<file path="config.mk">
export PLATFORM = ihp-sg13g2
export DESIGN_NAME = opb_decode_stage
export DESIGN_NICKNAME = d
export VERILOG_FILES = /design/src/rtl/opb_decode_stage_pkg.sv /design/src/rtl/opb_skid_buf.sv /design/src/rtl/opb_decode_stage.sv
export SDC_FILE = /design/constraint.sdc
export NUM_CORES = 1
export LEC_CHECK = 0
export CAP_MARGIN = 5
export CORE_ASPECT_RATIO = 0.75
export CORE_UTILIZATION = 66
export DETAILED_ROUTE_END_ITERATION = 10
export DONT_BUFFER_PORTS = 1
export GPL_ROUTABILITY_DRIVEN = 0
export HOLD_SLACK_MARGIN = 0.03
export PLACE_DENSITY = 0.83
export SLEW_MARGIN = 20
export SYNTH_ARGS = -nofsm -noshare
export SYNTH_HDL_FRONTEND = slang
export SYNTH_HIERARCHICAL = 1
export SYNTH_SLANG_ARGS = --single-unit
export TNS_END_PERCENT = 1
</file>
<file path="constraint.sdc">
create_clock -name clk -period 1.33 [get_ports clk]
set_input_delay 0.266 -clock clk [delete_from_list [all_inputs] [get_ports clk]]
set_output_delay 0.266 -clock clk [all_outputs]
set_load 0.1 [all_outputs]
</file>
<file path="src/rtl/opb_decode_stage_pkg.sv">
// Shared opcode and operand-B select constants plus the decoded entry layout.
// Imported by the decode stage and by the consuming operand-B mux.
package opb_decode_stage_pkg;

  localparam int XLEN = 32;

  localparam logic [6:0] OPC_OP     = 7'b0110011;
  localparam logic [6:0] OPC_OPIMM  = 7'b0010011;
  localparam logic [6:0] OPC_LOAD   = 7'b0000011;
  localparam logic [6:0] OPC_STORE  = 7'b0100011;
  localparam logic [6:0] OPC_BRANCH = 7'b1100011;
  localparam logic [6:0] OPC_JAL    = 7'b1101111;
  localparam logic [6:0] OPC_JALR   = 7'b1100111;
  localparam logic [6:0] OPC_LUI    = 7'b0110111;
  localparam logic [6:0] OPC_AUIPC  = 7'b0010111;

  localparam logic [1:0] OPB_RSB = 2'd0;
  localparam logic [1:0] OPB_PC  = 2'd1;
  localparam logic [1:0] OPB_IMI = 2'd2;
  localparam logic [1:0] OPB_IMS = 2'd3;

  typedef struct packed {
    logic [1:0]      sel;
    logic [XLEN-1:0] imi;
    logic [XLEN-1:0] ims;
    logic [XLEN-1:0] pc;
    logic [4:0]      rs2;
    logic            illegal;
  } opb_entry_t;

  function automatic logic [XLEN-1:0] sext12(input logic [11:0] v);
    return {{(XLEN-12){v[11]}}, v};
  endfunction

endpackage

</file>
<file path="src/rtl/opb_skid_buf.sv">
// Generic 2-entry valid/ready skid buffer with flush; registered in_ready.
// Ports: clk, reset, flush, in_valid/in_ready/in_data, out_valid/out_ready/out_data.
module opb_skid_buf #(
  parameter int W = 8
) (
  input  logic         clk,
  input  logic         reset,
  input  logic         flush,
  input  logic         in_valid,
  output logic         in_ready,
  input  logic [W-1:0] in_data,
  output logic         out_valid,
  input  logic         out_ready,
  output logic [W-1:0] out_data
);

  logic         main_valid;
  logic [W-1:0] main_data;
  logic         skid_valid;
  logic [W-1:0] skid_data;
  logic         accept;
  logic         consume;

  // Ready only depends on state, so it never combinationally follows out_ready.
  assign in_ready  = !skid_valid && !reset;
  assign accept    = in_valid && in_ready;
  assign consume   = main_valid && out_ready;
  assign out_valid = main_valid;
  assign out_data  = main_data;

  always_ff @(posedge clk) begin
    if (reset) begin
      main_valid <= 1'b0;
      skid_valid <= 1'b0;
      main_data  <= '0;
      skid_data  <= '0;
    end else if (flush) begin
      main_valid <= 1'b0;
      skid_valid <= 1'b0;
    end else if (!main_valid || consume) begin
      // skid_valid implies !in_ready, so skid and input never compete
      if (skid_valid) begin
        main_data  <= skid_data;
        main_valid <= 1'b1;
        skid_valid <= 1'b0;
      end else if (accept) begin
        main_data  <= in_data;
        main_valid <= 1'b1;
      end else begin
        main_valid <= 1'b0;
      end
    end else if (accept) begin
      skid_data  <= in_data;
      skid_valid <= 1'b1;
    end
  end

endmodule

</file>
<file path="src/rtl/opb_decode_stage.sv">
// Decodes opcode into operand-B select, extracts I/S immediates, rs2 and PC,
// and registers them through a 2-entry skid buffer toward execute.
module opb_decode_stage
  import opb_decode_stage_pkg::*;
#(
  parameter int XLEN_P = 32
) (
  input  logic              clk,
  input  logic              reset,
  input  logic              io_in_valid,
  output logic              io_in_ready,
  input  logic [31:0]       io_in_inst,
  input  logic [XLEN_P-1:0] io_in_pc,
  input  logic              io_flush,
  output logic              io_out_valid,
  input  logic              io_out_ready,
  output logic [1:0]        io_opb_sel,
  output logic [XLEN_P-1:0] io_opb_imi,
  output logic [XLEN_P-1:0] io_opb_ims,
  output logic [XLEN_P-1:0] io_opb_pc,
  output logic [4:0]        io_rs2_addr,
  output logic              io_illegal
);

  opb_entry_t dec;
  opb_entry_t held;
  logic [6:0] opc;
  logic       unused_bits;

  // rs1/funct3 are not needed on the operand-B path
  assign unused_bits = ^io_in_inst[19:12];
  assign opc         = io_in_inst[6:0];

  always_comb begin
    dec.imi     = sext12(io_in_inst[31:20]);
    dec.ims     = sext12({io_in_inst[31:25], io_in_inst[11:7]});
    dec.pc      = io_in_pc;
    dec.rs2     = io_in_inst[24:20];
    dec.sel     = OPB_RSB;
    dec.illegal = 1'b0;
    unique case (1'b1)
      (opc == OPC_OP),
      (opc == OPC_BRANCH): dec.sel = OPB_RSB;
      (opc == OPC_LUI),
      (opc == OPC_AUIPC),
      (opc == OPC_JAL):    dec.sel = OPB_PC;
      (opc == OPC_OPIMM),
      (opc == OPC_LOAD),
      (opc == OPC_JALR):   dec.sel = OPB_IMI;
      (opc == OPC_STORE):  dec.sel = OPB_IMS;
      default:             dec.illegal = 1'b1;
    endcase
  end

  opb_skid_buf #(
    .W($bits(opb_entry_t))
  ) u_skid (
    .clk      (clk),
    .reset    (reset),
    .flush    (io_flush),
    .in_valid (io_in_valid),
    .in_ready (io_in_ready),
    .in_data  (dec),
    .out_valid(io_out_valid),
    .out_ready(io_out_ready),
    .out_data (held)
  );

  assign io_opb_sel  = held.sel;
  assign io_opb_imi  = held.imi;
  assign io_opb_ims  = held.ims;
  assign io_opb_pc   = held.pc;
  assign io_rs2_addr = held.rs2;
  assign io_illegal  = held.illegal;

endmodule

</file>
## Word level (Yosys, flattened, before mapping)

Cells that the tools add are included.

- Equal/unequal tests: 9
- Multiplexer cells: 6
- Bitwise gates (word level): 2
- Reduce and logical (&&, ||, !) cells: 15

Operators by type and width:

| cell | number |
|---|---|
| $mux W104 | 2 |
| $eq A7 B6 Y1 const B | 3 |
| $eq A7 B7 Y1 const B | 3 |
| $eq A7 B5 Y1 const B | 2 |
| $reduce_or A3 Y1 | 3 |
| $reduce_or A9 Y1 | 1 |
| $eq A7 B2 Y1 const B | 1 |
| $pmux W2 S3 | 1 |
| $reduce_and A3 Y1 | 2 |
| $logic_and A1 B1 Y1 | 3 |
| $logic_not A1 Y1 | 3 |
| $mux W1 | 3 |
| $not A1 Y1 | 2 |
| $reduce_bool A2 Y1 | 1 |
| $reduce_or A2 Y1 | 1 |
| $logic_or A1 B1 Y1 | 1 |

- Bits in registers: 210
- Input bits: 69
- Logic and storage cells: 36

## Logic depth before layout (Yosys ltp)

Gate-level depths: netlist of run 1.

- Depth after elaboration: 5
- Gate-level depth with buffers: 7

## Hierarchy

Netlist of run 1, hierarchy kept.

By module, submodules not included:

| module | times used | cells an instance | area an instance (um2) | seq. area each (um2) |
|---|---|---|---|---|
| opb_skid_buf | 1 | 1,038 | 19,889.5 | 10,287.6 |
| opb_decode_stage | 1 | 18 | 179.6 | 0.0 |

## Least setup slack after synthesis of run 1

Ideal clock, no wire load.

- Path type: input to output
- Start: input reset
- End: output io_in_ready
- Arrival time: 1.234 ns
- Required time: 1.064 ns
- Slack: -0.170 ns
- Cell stages on the path: 4
- Buffers on the path: 3
- Path through: buf_8 -> buf_1 -> buf_1 -> nor2_1

- Word-level cells in the longest chain between the ends: 2

RTL lines:

| what | line | RTL |
|---|---|---|
| start, declared | opb_decode_stage.sv:9 | `input logic reset,` |
| $logic_not A1 Y1 | opb_skid_buf.sv:25 | `assign in_ready = !skid_valid && !reset;` |
| $logic_and A1 B1 Y1 | opb_skid_buf.sv:25 |  |
| end, declared | opb_decode_stage.sv:11 | `output logic io_in_ready,` |

Every way passes these cells.

## Worst setup path after layout of run 1

- Start: register u_skid.skid_valid
- End: output io_in_ready

- Word-level cells in the longest chain between the ends: 2

RTL lines:

| what | line | RTL |
|---|---|---|
| start, declared | opb_skid_buf.sv:19 | `logic skid_valid;` |
| start signal, assigned | opb_skid_buf.sv:34 | `skid_valid <= 1'b0;` |
| start signal, assigned | opb_skid_buf.sv:39 | `skid_valid <= 1'b0;` |
| start signal, assigned | opb_skid_buf.sv:45 | `skid_valid <= 1'b0;` |
| $logic_not A1 Y1 | opb_skid_buf.sv:25 |  |
| $logic_and A1 B1 Y1 | opb_skid_buf.sv:25 |  |

Every way passes these cells.

==> results of run 1 <==
final timing paths:
path	end	from	depth (start not counted)	slack, ns
max reg2reg	u_skid/out_data[35]	u_skid/skid_valid	7	0.09
max	io_in_ready	u_skid/skid_valid	6	0.07
min reg2reg	u_skid/skid_valid	u_skid/out_valid	2	0.36
min	u_skid/skid_data[18]	io_in_pc[12]	1	0.10
final cells by class:
cell class              instances  area (µm²)  share of cell area [%]
clock buffers                  34        1430                    6.01
multi-input cells             758        8600                    36.1
inverters                       3        16.3                  0.0685
flip-flops and latches        210       10300                    43.1
tie cells                     210        1520                    6.39
repair buffers                193        1980                    8.31
cells in the mapped netlist (all sizes together):
| cell type | instances |
|---|---|
| dfrbpq | 210 |
| nor2 | 5 |
| mux2 | 208 |
| or2 | 1 |
| nand2b | 107 |
| and3 | 1 |
| o21ai | 3 |
| a221oi | 1 |
| a21o | 1 |
| inv | 3 |
| buf | 84 |
| nor2b | 211 |
| nand2 | 105 |
| a21oi | 107 |
| and2 | 2 |
| nor3 | 3 |
| nand3 | 1 |
| nor4 | 1 |
| tiehi | 1 |
| or3 | 1 |
cell families (layout without fill, tap and decap cells):
| group | Yosys count | count (layout) |
|---|---|---|
| AO/OA/AOI/OAI | 112 | 112 |
| buffers and inverters | 87 | 230 |
| flip-flops | 210 | 210 |
| multiplexers | 208 | 208 |
| other | 1 | 210 |
| AND/OR/NAND/NOR | 438 | 438 |
registers in the layout, summed over array words and instances (netlist names):
signal             count
u_skid/out_data      104
u_skid/skid_data     104
u_skid/out_valid       1
u_skid/skid_valid      1
power groups by stage:
stage / registers (mW) / logic [mW] / clock network (mW)
final: 8.77 / 0.948 / 5.22
after floorplan: 9.20 / 0.497 / 0
after global placement: 8.84 / 0.911 / 0
after detailed placement: 8.84 / 0.924 / 0
after global routing: 8.78 / 1.00 / 5.48
after CTS: 8.77 / 0.932 / 5.25
routing by layer:
metal	wire length [µm]	share of wire, %
Metal4	616	1.8
Metal2	19500	57
Metal5	0	0
Metal3	14000	41
worst max-delay path, cell delays in order (launching register included):
cell	delay [ns]
dfrbpq_2	0.19
buf_8	0.09
buf_16	0.08
buf_16	0.07
buf_8	0.07
nor2_2	0.07
buf_8	0.14
metrics by stage:
stage / hold slack (ns) / area (µm²) / util (%) / TNS, ns / worst slack (ns)
after global routing: 0.0635 / 23900 / 80.6 / 0 / 0.00498
after global placement: 0.336 / 22300 / 75.4 / -0.0210 / -0.0140
after floorplan: 0.362 / 21600 / - / 0 / 0.00730
after detailed placement: 0.351 / 22300 / 75.4 / -3.72 / -0.0857
final: 0.103 / 23900 / 80.6 / 0 / 0.0674
after CTS: 0.0793 / 23800 / 80.3 / 0 / 0.00533
what timing repair did:
action	CTS	global route
setup buffers	1	2
resized for setup	4	7
setup endpoints to repair	1	67
==> out/results.ini, run 1 <==
[routing]
via_per_inst = 5.42
drt_iter0_markers = 444
wl_um = 34100
drc = 0
first_pass_iters = 4
wl_per_cell_um = 24.2
vias = 7637
ant_nets = 0

[status]
run_status = finished clean

[global_routing]
grt_use_metal3_pct = 15.1
grt_antenna_before_repair = 0
use_metal4_pct = 0
grtUsageTotal_pct = 9.97
grt_max_degree = 318
grt-ovfl-total = 0
metal2_usage_pct = 26.0
grt_first_pass_wirelength_um = 53000
grt_pass1_vias = 7947
busiest_layer = Metal2

[sta]
period_needed_ns = 1.26
drv_slew = 0
tightest_slew_ns = 0.450
fin_worst_skew_ns = 0.00263
setup_viol = 0
fmax_mhz = 792
relSlewSlack_pct = 82.1
fin_crit_sh_pct = 94.9
drv_fanout = 0
hold_violations = 0
rsz0062_at_grt = no

[power]
p_total_mw = 14.9
leakagePower_nw = 532
clkPwrFrac_pct = 34.9
power_density_mw_per_mm2 = 626
p_sw_share_pct = 16.5
p_seq_share_pct = 58.7
p_int_mw = 12.5
ir_drop_v = 0.00919
p_sw_mw = 2.47
p_comb_share_pct = 6.3

[clock_network]
clockRootBuffer = buf_8
cts_buffer_depth = 3
cts.sinks = 210
clkLatencyLatePin_ns = 0.29
numCtsBuffers = 32
htreeDepth = 2
hold_buffers = 0
path_clk_slew_ns = 0.03
cts_tree = built

[critical_path]
cp.arrival_ns = 1.00
cp-end-kind = output port
start_kind = flop
path_class = flop to output port
crit_path_max_fanout = 8
cp.required_ns = 1.06

[placement]
dpl.hpwl_um = 24300
numPortBuffers = 0
dp.cells = 1371

[die]
start_util_pct = 67.9
taps = 0
die_area_mm2 = 0.0440
rows = 39
die_h_um = 186
ios = 175
die-width_um = 236
core_mm2 = 0.0296

[synth]
synth_xor_area_share_pct = 0
yosys.area.top_type_share_pct = 51.3
ys_seq_elements = 210
syn_inst = 1056
ys_types = 26
yosys.area_share.simple_pct = 18.9
synth_compound_area_share_pct = 5.14
yosysTopAreaCell = dfrbpq_1
synth_comb_area_leader = simple AND/OR/NAND/NOR gates
muxShareOfSynthArea_pct = 18.8
ys_warn_count = 4
synth_area_mm2 = 0.0201
synth_seq_area_share_pct = 51.3
syn_avg_cell_area_um2 = 19.0
synth_area_leaders = dfrbpq_1, mux2_1, nor2b_1, nand2b_1, a21oi_1

[cells_and_area]
area_growth_pct = 18.8
n_antenna_cell = 0
layout_commonest_cell = nor2b_1
stdcell_count = 1408
nets = 1477
drive_gt1_share_pct = 12.6
final_cell_mix = nor2b_1, tiehi, dfrbpq_1, mux2_1, buf_2
num-fill-cells = 1119

[worst_hold_path]
hold_path_class = primary input to flop

[flow_run]
drv_cap = 0

(Power assumes the default switching activity.)
==> run 2: changes to the inputs <==
CORE_ASPECT_RATIO = 1.5   (was 0.75)
==> run 2 against run 1 <==
First-iteration DRC count rose by 17%. Sequential power barely moved. Combinational power shrank 0.5%. Setup slack gained 0.070 ns. Worst hold slack worse by 0.0032 ns. Power is 0.13% lower. Critical path depth shrank 2. Routed wire length down 1.9%. Clock-buffer cell count unchanged. Maximum frequency rose by 5.9%. Non-clock buffer count is 9 lower. Via count grew 0.80%. Critical path type unchanged. Highest routed layer unchanged.
==> out/results.ini, run 2 (synthesized netlist as in run 1, its figures left out) <==
[status]
run_status = finished clean

[global_routing]
grtUsageTotal_pct = 10.0
metal2_usage_pct = 27.5
grt-ovfl-total = 0
grt_first_pass_wirelength_um = 52400
busiest_layer = Metal2
grt_max_degree = 318
grt_use_metal3_pct = 13.9
grt_pass1_vias = 7875
use_metal4_pct = 0.0504
grt_antenna_before_repair = 0

[clock_network]
numCtsBuffers = 32
htreeDepth = 2
cts_setup_buffers = 0
clockRootBuffer = buf_8
cts_buffer_depth = 3
cts_tree = built
cts.sinks = 210
clkLatencyLatePin_ns = 0.29
path_clk_slew_ns = 0.03

[cells_and_area]
nets = 1468
num-fill-cells = 1184
stdcell_count = 1399
n_antenna_cell = 0
final_cell_mix = nor2b_1, tiehi, dfrbpq_1, mux2_1, buf_2
drive_gt1_share_pct = 12.9
area_growth_pct = 18.2
layout_commonest_cell = nor2b_1

[die]
taps = 0
die-width_um = 177
ios = 175
die_area_mm2 = 0.0441
die_h_um = 249
core_mm2 = 0.0301
rows = 56
start_util_pct = 66.7

[critical_path]
cp-end-kind = output port
start_kind = flop
path_class = flop to output port
cp.arrival_ns = 0.93
crit_path_max_fanout = 8
cp.required_ns = 1.06

[sta]
period_needed_ns = 1.19
fin_crit_sh_pct = 89.7
worst_slack_ns = 0.137
fin_worst_skew_ns = 0.00635
drv_slew = 0
relSlewSlack_pct = 82.5
rsz0062_at_grt = no
fmax_mhz = 839
tightest_slew_ns = 0.439
setup_viol = 0
hold_violations = 0
drv_fanout = 0

[placement]
dp.cells = 1365
numPortBuffers = 0
dpl.hpwl_um = 23500
dp_slack_ns = -0.0266

[power]
power_density_mw_per_mm2 = 629
ir_drop_v = 0.00935
leakagePower_nw = 559

[routing]
wl_um = 33400
vias = 7698
first_pass_iters = 5
drt_iter0_markers = 521
ant_nets = 0
via_per_inst = 5.50
drc = 0
wl_per_cell_um = 23.9

[worst_hold_path]
hold_path_class = primary input to flop

[flow_run]
drv_cap = 0

-- run 2: through the flow --
step / power, mW / hold WS, ns / area (µm²) / util, % / setup TNS [ns]
final: 14.9 / 0.0997 / 23700 / 78.8 / 0
after CTS: 14.9 / 0.0799 / 23700 / 78.8 / 0
after global routing: 15.3 / 0.0645 / 23700 / 78.8 / 0
after global placement: 9.75 / 0.345 / 22200 / 74.0 / 0
after floorplan: 9.70 / 0.362 / 21600 / - / 0
after detailed placement: 9.77 / 0.350 / 22300 / 74.0 / -0.242
-- run 2: worst max-delay path, cell delays in order (launching register included) --
cell	delay [ns]
dfrbpq_2	0.22
buf_8	0.10
buf_4	0.09
nor2_2	0.08
buf_8	0.14
-- run 2: path summary, 6_finish.rpt --
check / startpoint / to / slack (ns) / depth (start not counted)
setup / recovery: u_skid/skid_valid / io_in_ready / 0.14 / 4
hold / removal: io_in_pc[4] / u_skid/skid_data[10] / 0.1 / 1
hold reg to reg: u_skid/out_valid / u_skid/out_valid / 0.37 / 2
setup reg to reg: u_skid/skid_valid / u_skid/out_data[50] / 0.15 / 8
-- run 2: power by group --
group / internal [mW] / switching, mW
clock: 3.42 / 1.78
combinational: 0.311 / 0.631
sequential: 8.73 / 0.0415
total: 12.5 / 2.46
-- run 2: routing by layer --
metal / wire length [µm] / part of all wire, %
Metal2: 19300 / 58
Metal3: 13400 / 40
Metal4: 777 / 2.3
Metal5: 0 / 0
-- run 2: cell type report --
cell class                 count  area, µm²  area share [%]
tie                          210       1520            6.43
timing repair buffer         184       1850            7.78
inverter                       3       16.3          0.0689
clock buffer                  34       1430            6.04
sequential                   210      10300            43.4
multi-input combinational    758       8600            36.3
-- run 2: timing repair --
item	4_1_cts	5_1_grt
hold buffers	0	0
setup endpoints to repair	1	16
resized for setup	1	6
==> run 3: changes to the inputs <==
CORE_UTILIZATION = 60   (was 66)
GPL_ROUTABILITY_DRIVEN = unset   (was 0)
PLACE_DENSITY = 0.77   (was 0.83)
==> run 3 against run 2 <==
Register-to-register slack barely moved. Critical endpoint unchanged. Global-route usage shrank 1.1 points. Final area is essentially flat. Highest routed layer unchanged. Routed wire length shrank 3.8%. Critical path depth unchanged. Maximum frequency fell by 1.5%. Critical path type unchanged. Non-clock buffer count rose by 2. Core utilization down 6.1 points. Sequential power about the same. Cell count grew 0.14%. Worst hold slack got worse by 0.0030 ns. First-iteration DRC count is 29% lower.
==> out/results.ini, run 3 (synthesized netlist as in run 1, its figures left out) <==
[status]
run_status = finished clean

[global_routing]
grt_first_pass_wirelength_um = 50300
grt-ovfl-total = 0
grt_max_degree = 318
grt_pass1_vias = 7662
grtUsageTotal_pct = 8.91
grt_antenna_before_repair = 0

[clock_network]
htreeDepth = 2
cts_buffer_depth = 3
cts.sinks = 210
numCtsBuffers = 32
clkLatencyLatePin_ns = 0.30
cts_tree = built
hold_buffers = 0
cts_setup_buffers = 0
path_clk_slew_ns = 0.03
clockRootBuffer = buf_8

[placement]
globalplace.congestion = 0.487
numPortBuffers = 0
dpl.hpwl_um = 23300

[critical_path]
crit_path_max_fanout = 8
crit_path_top_delay_cell = dfrbpq_1
cp.arrival_ns = 0.94
cp.required_ns = 1.06
cp-end-kind = output port
start_kind = flop
path_class = flop to output port
worstPathCellList = buf_4, buf_2, nor2_2, buf_8
crit_path_max_incr_delay_ns = 0.21

[sta]
fmax_mhz = 826
drv_fanout = 0
setup_viol = 0
drv_slew = 0
fin_crit_sh_pct = 91.0
fin_worst_skew_ns = 0.00611
rsz0062_at_grt = no
period_needed_ns = 1.21
tns_ns = 0
hold_violations = 0
relSlewSlack_pct = 82.7
tightest_slew_ns = 0.435

[die]
start_util_pct = 61.5
taps = 0
die_h_um = 259
core_mm2 = 0.0326
die_area_mm2 = 0.0477
rows = 58
ios = 175
die-width_um = 184

[routing]
drc = 0
vias = 7515
ant_nets = 0
via_per_inst = 5.36
wl_um = 32100
first_pass_iters = 5
wl_per_cell_um = 22.9
drt_iter0_markers = 369

[power]
power_density_mw_per_mm2 = 628
leakagePower_nw = 719
ir_drop_v = 0.00725

[cells_and_area]
area_growth_pct = 18.2
final_cell_mix = nor2b_1, dfrbpq_1, tiehi, mux2_1, buf_2
n_antenna_cell = 0
nets = 1470
layout_commonest_cell = nor2b_1
drive_gt1_share_pct = 12.4
regArea_mm2 = 0.0103
multi_input_area_mm2 = 0.00860
final_util_pct = 72.7
num-fill-cells = 1405

[flow_run]
drv_cap = 0

[worst_hold_path]
hold_path_class = primary input to flop

[run 3: stage by stage]
step                instance area (µm²)  hold WS [ns]  std cells  setup WS (ns)  total power [mW]
finish                            23700        0.0967       1401          0.119              14.9
detailed placement                22300         0.343       1367        -0.0440              9.77
global placement                  22300         0.339       1366        -0.0314              9.75
CTS                               23700        0.0750       1401        0.00462              15.0
global route                      23700        0.0612       1401         0.0141              15.3
floorplan                         21600         0.362       1265        0.00730              9.70
[run 3: critical path: cells and delay by family, from the launching register on]
family,cells,cell delay [ns]
flip-flops,1,0.21
AND/OR/NAND/NOR,1,0.06
buffers and inverters,3,0.37
[run 3: cell type report]
cell class / instances / area share [%]
Sequential cell: 210 / 43.4
Multi-Input combinational cell: 758 / 36.3
Timing Repair Buffer: 186 / 7.84
Tie cell: 210 / 6.42
Clock buffer: 34 / 6.04
Inverter: 3 / 0.0688
[run 3: layer usage]
metal   global-route usage, %  wire length (µm)  part of all wire (%)  vias to the layer above
Metal1                      -                 -                     -                     4134
Metal2                   23.6             18200                    57                     3256
Metal3                   13.0             13200                    41                      125
Metal4                  0.141               753                   2.3                        0
Metal5                      0                 0                     0                        -
[run 3: where the power goes]
part           internal [mW]  switching, mW  total, mW
clock network           3.42           1.77       5.19
registers               8.73         0.0389       8.77
logic                  0.314          0.624      0.938
[run 3: worst paths after layout]
check	from	end	slack (ns)	cells after the start
worst max-delay path	u_skid/skid_valid	io_in_ready	0.12	4
worst min-delay path	io_in_inst[29]	u_skid/skid_data[79]	0.1	1
worst max register to register	u_skid/skid_valid	u_skid/out_data[88]	0.16	8
worst min register to register	u_skid/out_valid	u_skid/skid_valid	0.35	2
[run 3: timing repair]
item | 4_1_cts | 5_1_grt
pin swaps | 0 | 0
endpoints found under the setup margin | 1 | 7
gates resized for setup | 1 | 3
hold endpoints to repair | 0 | 0
gates cloned | 0 | 0
